**src/rtl/dmem_pkg.sv**
```systemverilog
// Shared constants and helpers for the MEM-stage data-memory sequencer.
package dmem_pkg;

    // RV32I load/store size encodings (inst[14:12])
    localparam logic [2:0] F3_B  = 3'd0;
    localparam logic [2:0] F3_H  = 3'd1;
    localparam logic [2:0] F3_W  = 3'd2;
    localparam logic [2:0] F3_BU = 3'd4;
    localparam logic [2:0] F3_HU = 3'd5;

    typedef enum logic [1:0] {
        IDLE = 2'd0,
        REQ  = 2'd1,
        WAIT = 2'd2,
        DONE = 2'd3
    } state_t;

    // Halfwords need an even address, words a 4-byte aligned one.
    function automatic logic misaligned(input logic [2:0] f3, input logic [1:0] lo);
        case (f3[1:0])
            2'd1:    return lo[0];
            2'd2:    return (lo != 2'b00);
            default: return 1'b0;
        endcase
    endfunction

endpackage

```
**src/rtl/dmem_lane_fmt.sv**
```systemverilog
// Byte-lane steering: store masks / replicated store data, and load
// extraction with sign or zero extension.
module dmem_lane_fmt
    import dmem_pkg::*;
(
    input  logic [2:0]  st_funct3,
    input  logic [1:0]  st_addr_lo,
    input  logic        st_we,
    input  logic [31:0] st_data,
    output logic [3:0]  mask,
    output logic [31:0] st_wdata,
    input  logic [2:0]  ld_funct3,
    input  logic [1:0]  ld_addr_lo,
    input  logic [31:0] ld_word,
    output logic [31:0] ld_data
);

    logic [7:0]  byte_sel;
    logic [15:0] half_sel;

    // Store side: replicate the operand on every lane so the mask alone picks the target bytes.
    always_comb begin
        mask     = 4'hF;
        st_wdata = st_data;
        if (st_we) begin
            case (st_funct3)
                F3_B: begin
                    mask     = 4'b0001 << st_addr_lo;
                    st_wdata = {4{st_data[7:0]}};
                end
                F3_H: begin
                    mask     = 4'b0011 << {st_addr_lo[1], 1'b0};
                    st_wdata = {2{st_data[15:0]}};
                end
                default: begin
                    mask     = 4'hF;
                    st_wdata = st_data;
                end
            endcase
        end
    end

    // Load side: pick the addressed byte/half from the bus word, then extend it.
    always_comb begin
        case (ld_addr_lo)
            2'd0:    byte_sel = ld_word[7:0];
            2'd1:    byte_sel = ld_word[15:8];
            2'd2:    byte_sel = ld_word[23:16];
            default: byte_sel = ld_word[31:24];
        endcase
        half_sel = ld_addr_lo[1] ? ld_word[31:16] : ld_word[15:0];
        case (ld_funct3)
            F3_B:    ld_data = {{24{byte_sel[7]}}, byte_sel};
            F3_BU:   ld_data = {24'd0, byte_sel};
            F3_H:    ld_data = {{16{half_sel[15]}}, half_sel};
            F3_HU:   ld_data = {16'd0, half_sel};
            default: ld_data = ld_word;
        endcase
    end

endmodule

```
**src/rtl/dmem_seq.sv**
```systemverilog
// Multicycle data-memory access sequencer for the RV32I MEM stage.
// Drives a req/gnt/rvalid bus, stalls the pipeline while busy and
// reports illegal accesses or bus timeouts as a one-cycle fault.
module dmem_seq
    import dmem_pkg::*;
#(
    parameter int TIMEOUT = 255,
    parameter int CNT_W   = 8
) (
    input  logic        i_clk,
    input  logic        i_rst,
    input  logic        i_valid,
    input  logic        i_dmem_ren,
    input  logic        i_dmem_wen,
    input  logic [2:0]  i_funct3,
    input  logic [31:0] i_addr,
    input  logic [31:0] i_wdata,
    output logic        o_stall,
    output logic        o_done,
    output logic [31:0] o_rdata,
    output logic        o_fault,
    output logic        o_bus_req,
    output logic        o_bus_we,
    output logic [31:0] o_bus_addr,
    output logic [31:0] o_bus_wdata,
    output logic [3:0]  o_bus_mask,
    input  logic        i_bus_gnt,
    input  logic        i_bus_rvalid,
    input  logic [31:0] i_bus_rdata
);

    state_t           state;
    logic [CNT_W-1:0] cnt;
    logic [2:0]       f3_q;
    logic [1:0]       lo_q;

    logic        busy;
    logic        timeout;
    logic        acc_req;
    logic        bad_f3;
    logic        bad_align;
    logic        illegal;
    logic        accept;
    logic [3:0]  lane_mask;
    logic [31:0] lane_wdata;
    logic [31:0] load_data;

    dmem_lane_fmt u_lane_fmt (
        .st_funct3  (i_funct3),
        .st_addr_lo (i_addr[1:0]),
        .st_we      (i_dmem_wen),
        .st_data    (i_wdata),
        .mask       (lane_mask),
        .st_wdata   (lane_wdata),
        .ld_funct3  (f3_q),
        .ld_addr_lo (lo_q),
        .ld_word    (i_bus_rdata),
        .ld_data    (load_data)
    );

    // Request decode and legality checks; the timeout wins over any same-cycle gnt/rvalid.
    always_comb begin
        busy      = (state == REQ) || (state == WAIT);
        timeout   = busy && (TIMEOUT != 0) && (cnt == CNT_W'(TIMEOUT));
        acc_req   = i_valid && (i_dmem_ren ^ i_dmem_wen);
        bad_f3    = i_dmem_ren ? ((i_funct3 == 3'd3) || (i_funct3[2:1] == 2'b11))
                               : (i_funct3 > 3'd2);
        bad_align = misaligned(i_funct3, i_addr[1:0]);
        illegal   = (i_valid && i_dmem_ren && i_dmem_wen) || (acc_req && (bad_f3 || bad_align));
        accept    = (state == IDLE) && acc_req && !bad_f3 && !bad_align;
        o_stall   = (busy && !timeout) || accept;
        o_fault   = ((state == IDLE) && illegal) || timeout;
        o_bus_req = (state == REQ) && !timeout;
        o_done    = (state == DONE);
    end

    // Sequencer FSM: latch the access in IDLE, hand it to the bus, collect the response.
    always_ff @(posedge i_clk or posedge i_rst) begin
        if (i_rst) begin
            state       <= IDLE;
            cnt         <= '0;
            f3_q        <= 3'd0;
            lo_q        <= 2'd0;
            o_bus_we    <= 1'b0;
            o_bus_addr  <= 32'd0;
            o_bus_wdata <= 32'd0;
            o_bus_mask  <= 4'd0;
            o_rdata     <= 32'd0;
        end else begin
            case (state)
                IDLE: begin
                    if (accept) begin
                        f3_q        <= i_funct3;
                        lo_q        <= i_addr[1:0];
                        o_bus_we    <= i_dmem_wen;
                        o_bus_addr  <= {i_addr[31:2], 2'b00};
                        o_bus_wdata <= lane_wdata;
                        o_bus_mask  <= lane_mask;
                        cnt         <= '0;
                        state       <= REQ;
                    end
                end
                REQ: begin
                    if (timeout) begin
                        state <= IDLE;
                    end else if (i_bus_gnt) begin
                        cnt   <= '0;
                        state <= o_bus_we ? DONE : WAIT;
                    end else begin
                        cnt <= cnt + CNT_W'(1);
                    end
                end
                WAIT: begin
                    if (timeout) begin
                        state <= IDLE;
                    end else if (i_bus_rvalid) begin
                        o_rdata <= load_data;
                        state   <= DONE;
                    end else begin
                        cnt <= cnt + CNT_W'(1);
                    end
                end
                default: begin
                    state <= IDLE;
                end
            endcase
        end
    end

endmodule

```
**config.mk**
```make
export PLATFORM = asap7
export DESIGN_NAME = dmem_seq
export DESIGN_NICKNAME = d
export VERILOG_FILES = /design/src/rtl/dmem_pkg.sv /design/src/rtl/dmem_lane_fmt.sv /design/src/rtl/dmem_seq.sv
export SDC_FILE = /design/constraint.sdc
export NUM_CORES = 1
export LEC_CHECK = 0
export ABC_CLOCK_PERIOD_IN_PS = 520
export BUFFER_PORTS_ARGS = -buffer_cell BUFx2_ASAP7_75t_R
export CAP_MARGIN = 25
export CORE_MARGIN = 1
export CORE_UTILIZATION = 39
export CORNER = TC
export CTS_CLUSTER_DIAMETER = 20
export CTS_CLUSTER_SIZE = 8
export DETAILED_ROUTE_END_ITERATION = 10
export GPL_TIMING_DRIVEN = 0
export HOLD_SLACK_MARGIN = 12.0
export PLACE_DENSITY = 0.67
export RECOVER_POWER = 50
export SYNTH_ARGS = -nofsm -noshare
export SYNTH_HDL_FRONTEND = slang
export SYNTH_SLANG_ARGS = --single-unit
```
**constraint.sdc**
```tcl
# times in ps, capacitances in fF
create_clock -name i_clk -period 520 [get_ports i_clk]
set_input_delay 78 -clock i_clk [delete_from_list [all_inputs] [get_ports i_clk]]
set_output_delay 78 -clock i_clk [all_outputs]
set_load 5 [all_outputs]
```
==> results of run 1 <==
[power groups by stage]
stage	clock network (mW)	logic (mW)	registers, mW
after floorplan	0	0.670	0.504
after global placement	0	0.868	0.513
after detailed placement	0	0.873	0.511
after CTS	0.299	0.876	0.507
after global routing	0.307	0.904	0.513
final	0.295	0.866	0.507
[logic make-up (layout without fill, tap and decap cells)]
kind of cell	after synthesis	after routing	share of synthesized area [%]
other	2	116	0.0939
AO/OA/AOI/OAI	204	204	25.5
AND/OR/NAND/NOR	185	185	17.7
buffers and inverters	158	402	10.3
flip-flops	114	114	46.4
[synthesized netlist by cell type (11+ instances only)]
library cell,number
AND2x2,49
AND3x1,12
AO21x1,51
BUFx2,20
BUFx3,11
DFFASRHQNx1,114
INVx1,111
NAND2x1,51
OA211x2,24
OA21x2,76
OA31x2,16
OR2x2,39
OR3x1,19
[critical path, stage by stage, from the launching register on]
cell	delay (ps)
DFFASRHQNx1	84
OA211x2	57
NAND2x1	18
NOR3x1	28
BUFx3	39
AO21x1	26
BUFx2	27
[per-layer routing]
metal  wire length [um]  vias to the layer above  track usage, %
M1                    -                     2753               -
M3                 1050                      494            17.2
M6                    0                        0               0
M5                  102                        0            3.09
M4                  319                      103            5.11
M7                    0                        -               0
M2                  856                     3913            20.4
[final timing paths]
path,from,end,slack [ps],cells after the start
hold reg to reg,o_bus_mask[1],o_bus_mask[1],57,1
setup / recovery,state[1],o_stall,77,6
hold / removal,i_wdata[0],o_bus_wdata[0],20,2
max in group asynchronous,i_rst,o_bus_wdata[20],222,5
setup reg to reg,state[1],cnt[0],206,7
min in group asynchronous,i_rst,o_rdata[10],43,3
[state kept, by name, summed over array words and instances (netlist names)]
name,count
o_bus_wdata,32
o_rdata,32
o_bus_addr,30
cnt,8
o_bus_mask,4
f3_q,3
lo_q,2
state,2
o_bus_we,1
[per-stage QoR]
stage,util [%],worst slack (ps),instance area (um2)
after global routing,52.7,58.6,123
after detailed placement,50.6,158,118
after CTS,53.1,73.7,124
after global placement,50.1,15.5,117
after floorplan,-,137,98.1
final,52.7,76.6,123
[final cells by class]
type | count | area, um2
Tap cell | 112 | 3.27
Multi-Input combinational cell | 389 | 40.3
Inverter | 114 | 5.06
Fill cell | 1297 | 110
Clock inverter | 14 | 2.30
Buffer | 44 | 4.49
Tie cell | 116 | 5.07
Clock buffer | 18 | 3.57
Sequential cell | 114 | 43.2
Timing Repair Buffer | 212 | 15.5
==> impl_metrics.yaml, run 1 <==
clock_network:
  cts_tree: "built"
  clockBufferDepth: 2
  clk_pin_slew_ps: 16
  cts_buffers: 17
  htreeDepth: 4
  clkLatencyLatePin_ps: 84
  holdBufCountCts: 1
  cts_root_buffer: "BUFx4"
  cts-resized-gates: 0
  clock-sinks: 114
  postCtsSetupBuffers: 0
power:
  power_leakage_nw: 91.5
  p_seq_share_pct: 30.4
  clockPowerShare_pct: 17.7
  p_per_area_nw_per_um2: 13600
  comb_power_share_pct: 51.9
  p_sw_share_pct: 41.3
  switching_power_uw: 690
  p_int_uw: 978
  peakVddDrop_mv: 4.27
  finalPower_mw: 1.67
final_layout:
  antenna_cells: 0
  final_cells: 1133
  final_cell_mix: "232 x BUFx2, 114 x DFFASRHQNx1, 114 x TIEHIx1, 111 x INVx1, 76 x OA21x2"
  area_growth_pct: 31.8
  nets: 1114
  drive_above_1_share_pct: 50.0
  final_common_cell: "BUFx2"
sta:
  final_hold_viol_count: 0
  worstMarginPinSlew_ps: 185
  rsz0062_at_grt: "no"
  slew_headroom_pct: 42.1
  tns_ps: 0
  fmax_mhz: 2260
  period_needed_ps: 443
  finClkSkew_ps: 5.53
  setup_viol: 0
  whs_ps: 20.0
  finalCritPeriodShare_pct: 85.3
  timing_max_transition_violations_final: 0
place:
  placed_cells: 1100
  numPortBuffers: 208
  dpl.hpwl_um: 1820
  place_congestion: 0.575
die:
  core_um2: 233
  start_util_pct: 40.0
  die_x_um: 17.5
  io_pins: 211
  die-area_um2: 305
  dieHeight_um: 17.5
  rows: 56
global_route:
  gr-usage-all-layers_pct: 9.25
  overflow: 0
  grt_pass1_vias: 6782
  grt_max_degree: 41
  grt_pass1_wl_um: 3530
detailed_routing:
  wire_per_inst_um: 2.05
  drt_iter0_drc: 127
  drc: 0
  drt_first_pass_iters: 4
  via_per_inst: 6.41
  vias: 7263
  totalWireLength_um: 2330
  ant_nets: 0
synthesis:
  synth_top_area_share_pct: 46.4
  ys_seq_area_share_pct: 46.4
  ys_types: 38
  syn-cell-area_um2: 93.1
  netlist_top_cells_area: "DFFASRHQNx1 46%, OA21x2 8.3%, INVx1 5.2%"
  avgSynthCellArea_um2: 0.140
  synth_top_cell_by_area: "DFFASRHQNx1"
  yosysWarnings: 1
  async_flop_share_pct: 100
  syn-instance-count: 663
  ys_ff_latch: 114
  ys.flop_type: "DFFASRHQNx1"
setup_path:
  cp.arrival_ps: 365
  critPathRequiredTime_ps: 442
  critPathCaptureType: "primary output"
  cp_max_fo: 10
  start_kind: "flop"
  critPathKind: "flop to primary output"
hold_path:
  hold_path.class: "input port to flop"
run:
  cap_violations: 0
run_status:
  outcome: "finished, final reports clean"
(Power assumes the default switching activity.)
==> inputs of run 2 (changes only) <==
- REMOVE_ABC_BUFFERS: not set -> 1
==> impl_metrics.yaml, run 2 (same netlist as run 1, synthesis figures left out) <==
setup_path:
  critPathRequiredTime_ps: 442
  reg2reg_depth: 7
  cp.arrival_ps: 365
  slowest_stage: "DFFASRHQNx1"
  cp.depth: 6
  critPathKind: "flop to primary output"
  start_kind: "flop"
  slowest_delay_ps: 84
  crit_chain: "OA211x2 -> NAND2x1 -> NOR3x1 -> BUFx10 -> AO21x1 -> BUFx2"
  critPathBufInv: 2
  critPathCaptureType: "primary output"
  critPathTopFamily: "flip-flops"
  cp_max_fo: 15
final_layout:
  nets: 1082
  area_growth_pct: 28.8
  post-route-util_pct: 51.5
  final_area_um2: 120
  final_cell_mix: "211 x BUFx2, 114 x DFFASRHQNx1, 114 x TIEHIx1, 111 x INVx1, 76 x OA21x2"
  antenna_cells: 0
  drive_above_1_share_pct: 48.3
  final_common_cell: "BUFx2"
  largestRegisters: "o_bus_wdata (32), o_rdata (32), o_bus_addr (30)"
die:
  die-area_um2: 305
  start_util_pct: 40.0
  die_x_um: 17.5
  dieHeight_um: 17.5
  core_um2: 233
  io_pins: 211
  rows: 56
place:
  placed_cell_area_um2: 115
  pre_cts_ws_ps: 82.7
  numPortBuffers: 208
  dpl.hpwl_um: 1670
  place_congestion: 0.571
global_route:
  gr-usage-all-layers_pct: 8.79
  grt_max_degree: 46
  overflow: 0
  grt_pass1_wl_um: 3410
  grt_pass1_vias: 6655
sta:
  slew_headroom_pct: 24.1
  setup_ws_ps: 76.6
  fmax_mhz: 2260
  setup_viol: 0
  finalCritPeriodShare_pct: 85.3
  final_hold_viol_count: 0
  timing_max_transition_violations_final: 0
  period_needed_ps: 443
  finClkSkew_ps: 5.04
  worstMarginPinSlew_ps: 243
  rsz0062_at_grt: "no"
  tns_ps: 0
detailed_routing:
  via_per_inst: 6.43
  vias: 7077
  drc: 0
  wire_per_inst_um: 2.00
  ant_nets: 0
  drt_first_pass_iters: 5
  drt_iter0_drc: 155
  totalWireLength_um: 2210
power:
  p_sw_share_pct: 40.2
  power_leakage_nw: 89.5
  p_per_area_nw_per_um2: 13700
  comb_power_share_pct: 50.1
  clockPowerShare_pct: 18.6
  p_int_uw: 985
  switching_power_uw: 663
  p_seq_share_pct: 31.3
  peakVddDrop_mv: 4.13
clock_network:
  clockBufferDepth: 2
  cts-resized-gates: 0
  cts_buffers: 17
  clock-sinks: 114
  htreeDepth: 4
  holdBufCountCts: 0
  cts_tree: "built"
  clkLatencyLatePin_ps: 82
  cts_root_buffer: "BUFx4"
  postCtsSetupBuffers: 0
  clk_pin_slew_ps: 15
run_status:
  outcome: "finished, final reports clean"
hold_path:
  hold_path.class: "input port to flop"
  min_path_cells: 2
run:
  cap_violations: 0
## run 2: cell count changes in the layout (fill, tap and decap cells not counted), moves of 3 or more
cell,before,now
INVx5,6,2
BUFx6f,9,6
BUFx10,17,27
INVx4,1,4
BUFx3,11,0
BUFx2,232,211
CKINVDCx5p33,3,0
## run 2: final cells by class
| class | count | area [um2] |
|---|---|---|
| Sequential cell | 114 | 43.2 |
| Fill cell | 1263 | 113 |
| Tap cell | 112 | 3.27 |
| Inverter | 114 | 5.06 |
| Clock buffer | 23 | 4.53 |
| Tie cell | 116 | 5.07 |
| Clock inverter | 9 | 0.802 |
| Timing Repair Buffer | 224 | 17.7 |
| Multi-Input combinational cell | 389 | 40.3 |
## run 2: worst paths after layout
check / from / endpoint / slack [ps]
worst min register to register: o_bus_mask[2] / o_bus_mask[2] / 57
worst max-delay path: state[0] / o_stall / 77
max in group asynchronous: i_rst / o_bus_wdata[0] / 264
worst min-delay path: i_wdata[2] / o_bus_wdata[2] / 21
min in group asynchronous: i_rst / o_rdata[22] / 71
worst max register to register: cnt[0] / o_rdata[18] / 127
## run 2: per-layer routing
layer / up-vias / global-route usage [%] / wire, um
M7: - / 0 / 0
M6: 0 / 0 / 0
M5: 2 / 2.72 / 96
M4: 90 / 5.77 / 354
M3: 464 / 15.2 / 928
M2: 3832 / 20.2 / 827
M1: 2689 / - / -
## run 2: per-stage QoR
| stage | hold WS, ps | std cells | power (mW) |
|---|---|---|---|
| floorplan | 56.0 | 733 | 1.14 |
| global placement | 58.1 | 1053 | 1.34 |
| detailed placement | 58.2 | 1068 | 1.35 |
| CTS | 13.7 | 1100 | 1.66 |
| global route | 17.3 | 1101 | 1.71 |
| finish | 21.4 | 1101 | 1.65 |
## run 2: worst reg2reg max path: stages (launching register included)
cell	delay (ps)
DFFASRHQNx1	86
OR4x2	67
NOR2x2	23
OR3x1	62
BUFx6f	42
BUFx10	29
BUFx10	34
OA31x2	32
## run 2: power groups by stage
stage	Sequential, mW	Clock (mW)	Combinational [mW]
after detailed placement	0.521	0	0.831
after global routing	0.524	0.320	0.862
after global placement	0.522	0	0.823
final	0.517	0.307	0.825
after floorplan	0.512	0	0.628
after CTS	0.517	0.310	0.834
==> inputs of run 3 (changes only) <==
- ABC_AREA: not set -> 1
- CAP_MARGIN: 25 -> not set
- CTS_CLUSTER_SIZE: 8 -> not set
- PLACE_DENSITY: 0.67 -> 0.66
==> impl_metrics.yaml, run 3 <==
sta:
  rsz0062_at_grt: "no"
  timing_max_transition_violations_final: 0
  final_hold_viol_count: 0
  finClkSkew_ps: 5.09
  worstMarginPinSlew_ps: 317
  tns_ps: 0
  fmax_mhz: 2100
  finalCritPeriodShare_pct: 91.5
  setup_viol: 0
  period_needed_ps: 476
  slew_headroom_pct: 0.918
  setup_ws_ps: 44.3
setup_path:
  slowest_stage: "DFFASRHQNx1"
  r2r_start: "f3_q[1]"
  ff2ff_setup_slack_ps: 62
  slowest_delay_ps: 78
  crit_chain: "AND3x1 -> AND2x4 -> NAND2x2 -> BUFx6f -> BUFx10 -> NAND2x1 -> BUFx2"
  reg2reg_depth: 6
  crit_start: "state[0]"
  critPathKind: "flop to primary output"
  cp_max_fo: 34
  crit_end: "o_stall"
  critPathRequiredTime_ps: 442
  critPathCaptureType: "primary output"
  cp.arrival_ps: 398
  reg2reg_to: "o_rdata[19]"
  start_kind: "flop"
synthesis:
  ys_types: 26
  syn-cell-area_um2: 99.2
  avgSynthCellArea_um2: 0.130
  ys_seq_area_share_pct: 43.6
  yosysWarnings: 1
  syn-instance-count: 763
  async_flop_share_pct: 100
  ys.flop_type: "DFFASRHQNx1"
  synth_top_area_share_pct: 43.6
  synth_common_cells: "149 x INVx1, 114 x DFFASRHQNx1, 85 x OAI21x1, 74 x NAND2x1, 73 x AO21x1"
  netlist_top_cells_area: "DFFASRHQNx1 44%, OAI21x1 10%, INVx1 6.6%"
  synth.most_common_cell: "INVx1"
  ys_ff_latch: 114
  synth_top_cell_by_area: "DFFASRHQNx1"
final_layout:
  antenna_cells: 0
  final_common_cell: "BUFx2"
  largestRegisters: "o_bus_wdata (32), o_rdata (32), o_bus_addr (30)"
  drive_above_1_share_pct: 29.5
  area_growth_pct: 28.9
  nets: 1187
  fillers: 1397
  final_cell_mix: "212 x BUFx2, 149 x INVx1, 114 x DFFASRHQNx1, 114 x TIEHIx1, 85 x OAI21x1"
place:
  place_congestion: 0.534
  dpl.hpwl_um: 1700
  numPortBuffers: 208
  pre_cts_ws_ps: -3.42
detailed_routing:
  ant_nets: 0
  drt_iter0_drc: 115
  vias: 7599
  via_per_inst: 6.29
  drt_first_pass_iters: 3
  wire_per_inst_um: 1.88
  drc: 0
  totalWireLength_um: 2270
run_status:
  outcome: "finished, final reports clean"
power:
  power_leakage_nw: 91.4
  p_per_area_nw_per_um2: 12900
  peakVddDrop_mv: 3.92
clock_network:
  clockBufferDepth: 2
  cts_tree: "built"
  htreeDepth: 4
  cts_buffers: 17
  clock-sinks: 114
  cts_root_buffer: "BUFx4"
  clkLatencyLatePin_ps: 83
  clk_pin_slew_ps: 15
die:
  die_x_um: 17.9
  rows: 58
  io_pins: 211
  die-area_um2: 322
  dieHeight_um: 17.9
  start_util_pct: 39.9
  core_um2: 249
global_route:
  gr-usage-all-layers_pct: 8.57
  grt_max_degree: 43
  grt_pass1_wl_um: 3560
  grt_pass1_vias: 7096
  overflow: 0
hold_path:
  hold_path.class: "input port to flop"
run:
  cap_violations: 0
-- run 3: cell count changes after synthesis, moves of 15 or more --
cell	delta
AO21x1	+22
OAI21x1	+81
OA211x2	-24
INVx1	+38
OA21x2	-72
OA31x2	-16
OR3x1	-15
AOI21x1	+42
NOR2x1	+33
OR2x2	-39
AND3x1	+29
NAND2x1	+23
-- run 3: kinds of logic (layout without fill, tap and decap cells) --
family	count (synthesis)	in the layout	synth area share [%]
compound gates	236	236	26.3
simple gates	219	219	19.6
buf+inv	190	406	10.1
flops	114	114	43.6
other cells	2	116	0.0882
xor+xnor	2	2	0.323
-- run 3: repair_timing --
action                                 4_1_cts  5_1_grt
setup endpoints to repair                    1        1
endpoints found under the hold margin        7        0
setup buffers                                0        0
hold buffers                                 1        0
resized for setup                            1        1
-- run 3: layer usage --
metal / share of wire (%) / vias up / wire (um) / track usage (%)
M1: - / 2938 / - / -
M2: 39 / 4089 / 889 / 20.0
M3: 44 / 450 / 1000 / 15.7
M4: 12 / 122 / 274 / 4.09
M5: 4.8 / 0 / 109 / 2.65
M6: 0 / 0 / 0 / 0
M7: 0 / - / 0 / 0
-- run 3: worst min-delay path by stage --
stage	startpoint	to	cells past startpoint
floorplan	cnt[1]	cnt[1]	3
global route	i_bus_rdata[2]	o_rdata[2]	3
CTS	i_bus_rdata[17]	o_rdata[1]	3
finish	i_bus_rdata[17]	o_rdata[1]	3
global placement	o_bus_addr[3]	o_bus_addr[3]	2
detailed placement	o_bus_addr[21]	o_bus_addr[21]	2
-- run 3: area by class of cell --
class	count	area, um2	share of cell area [%]
Tap cell	116	3.38	2.65
Timing Repair Buffer	226	18.3	14.3
Tie cell	116	5.07	3.97
Clock buffer	26	4.96	3.88
Sequential cell	114	43.2	33.8
Clock inverter	5	0.437	0.342
Multi-Input combinational cell	457	46.0	35.9
Inverter	149	6.52	5.10
-- run 3: through the flow --
step	std cells	hold WS, ps	util (%)	area [um2]	total power, mW
global route	1209	15.5	51.4	128	1.71
CTS	1207	18.5	51.6	128	1.66
detailed placement	1175	69.6	49.4	123	1.34
global placement	1160	69.6	48.0	119	1.33
floorplan	836	74.5	-	101	1.13
finish	1209	20.2	51.4	128	1.65
-- run 3: critical path: cells and delay by family (launching register included) --
family | cells | cell delay [ps]
DFF | 1 | 78
and+or+nand+nor | 4 | 135
buffers and inverters | 3 | 91
-- run 3: report_power, final --
group / internal [mW] / switching, mW / leakage (nW)
registers: 0.397 / 0.0570 / 18.5
logic: 0.317 / 0.568 / 65.2
clock network: 0.198 / 0.114 / 7.79
total: 0.911 / 0.739 / 91.4
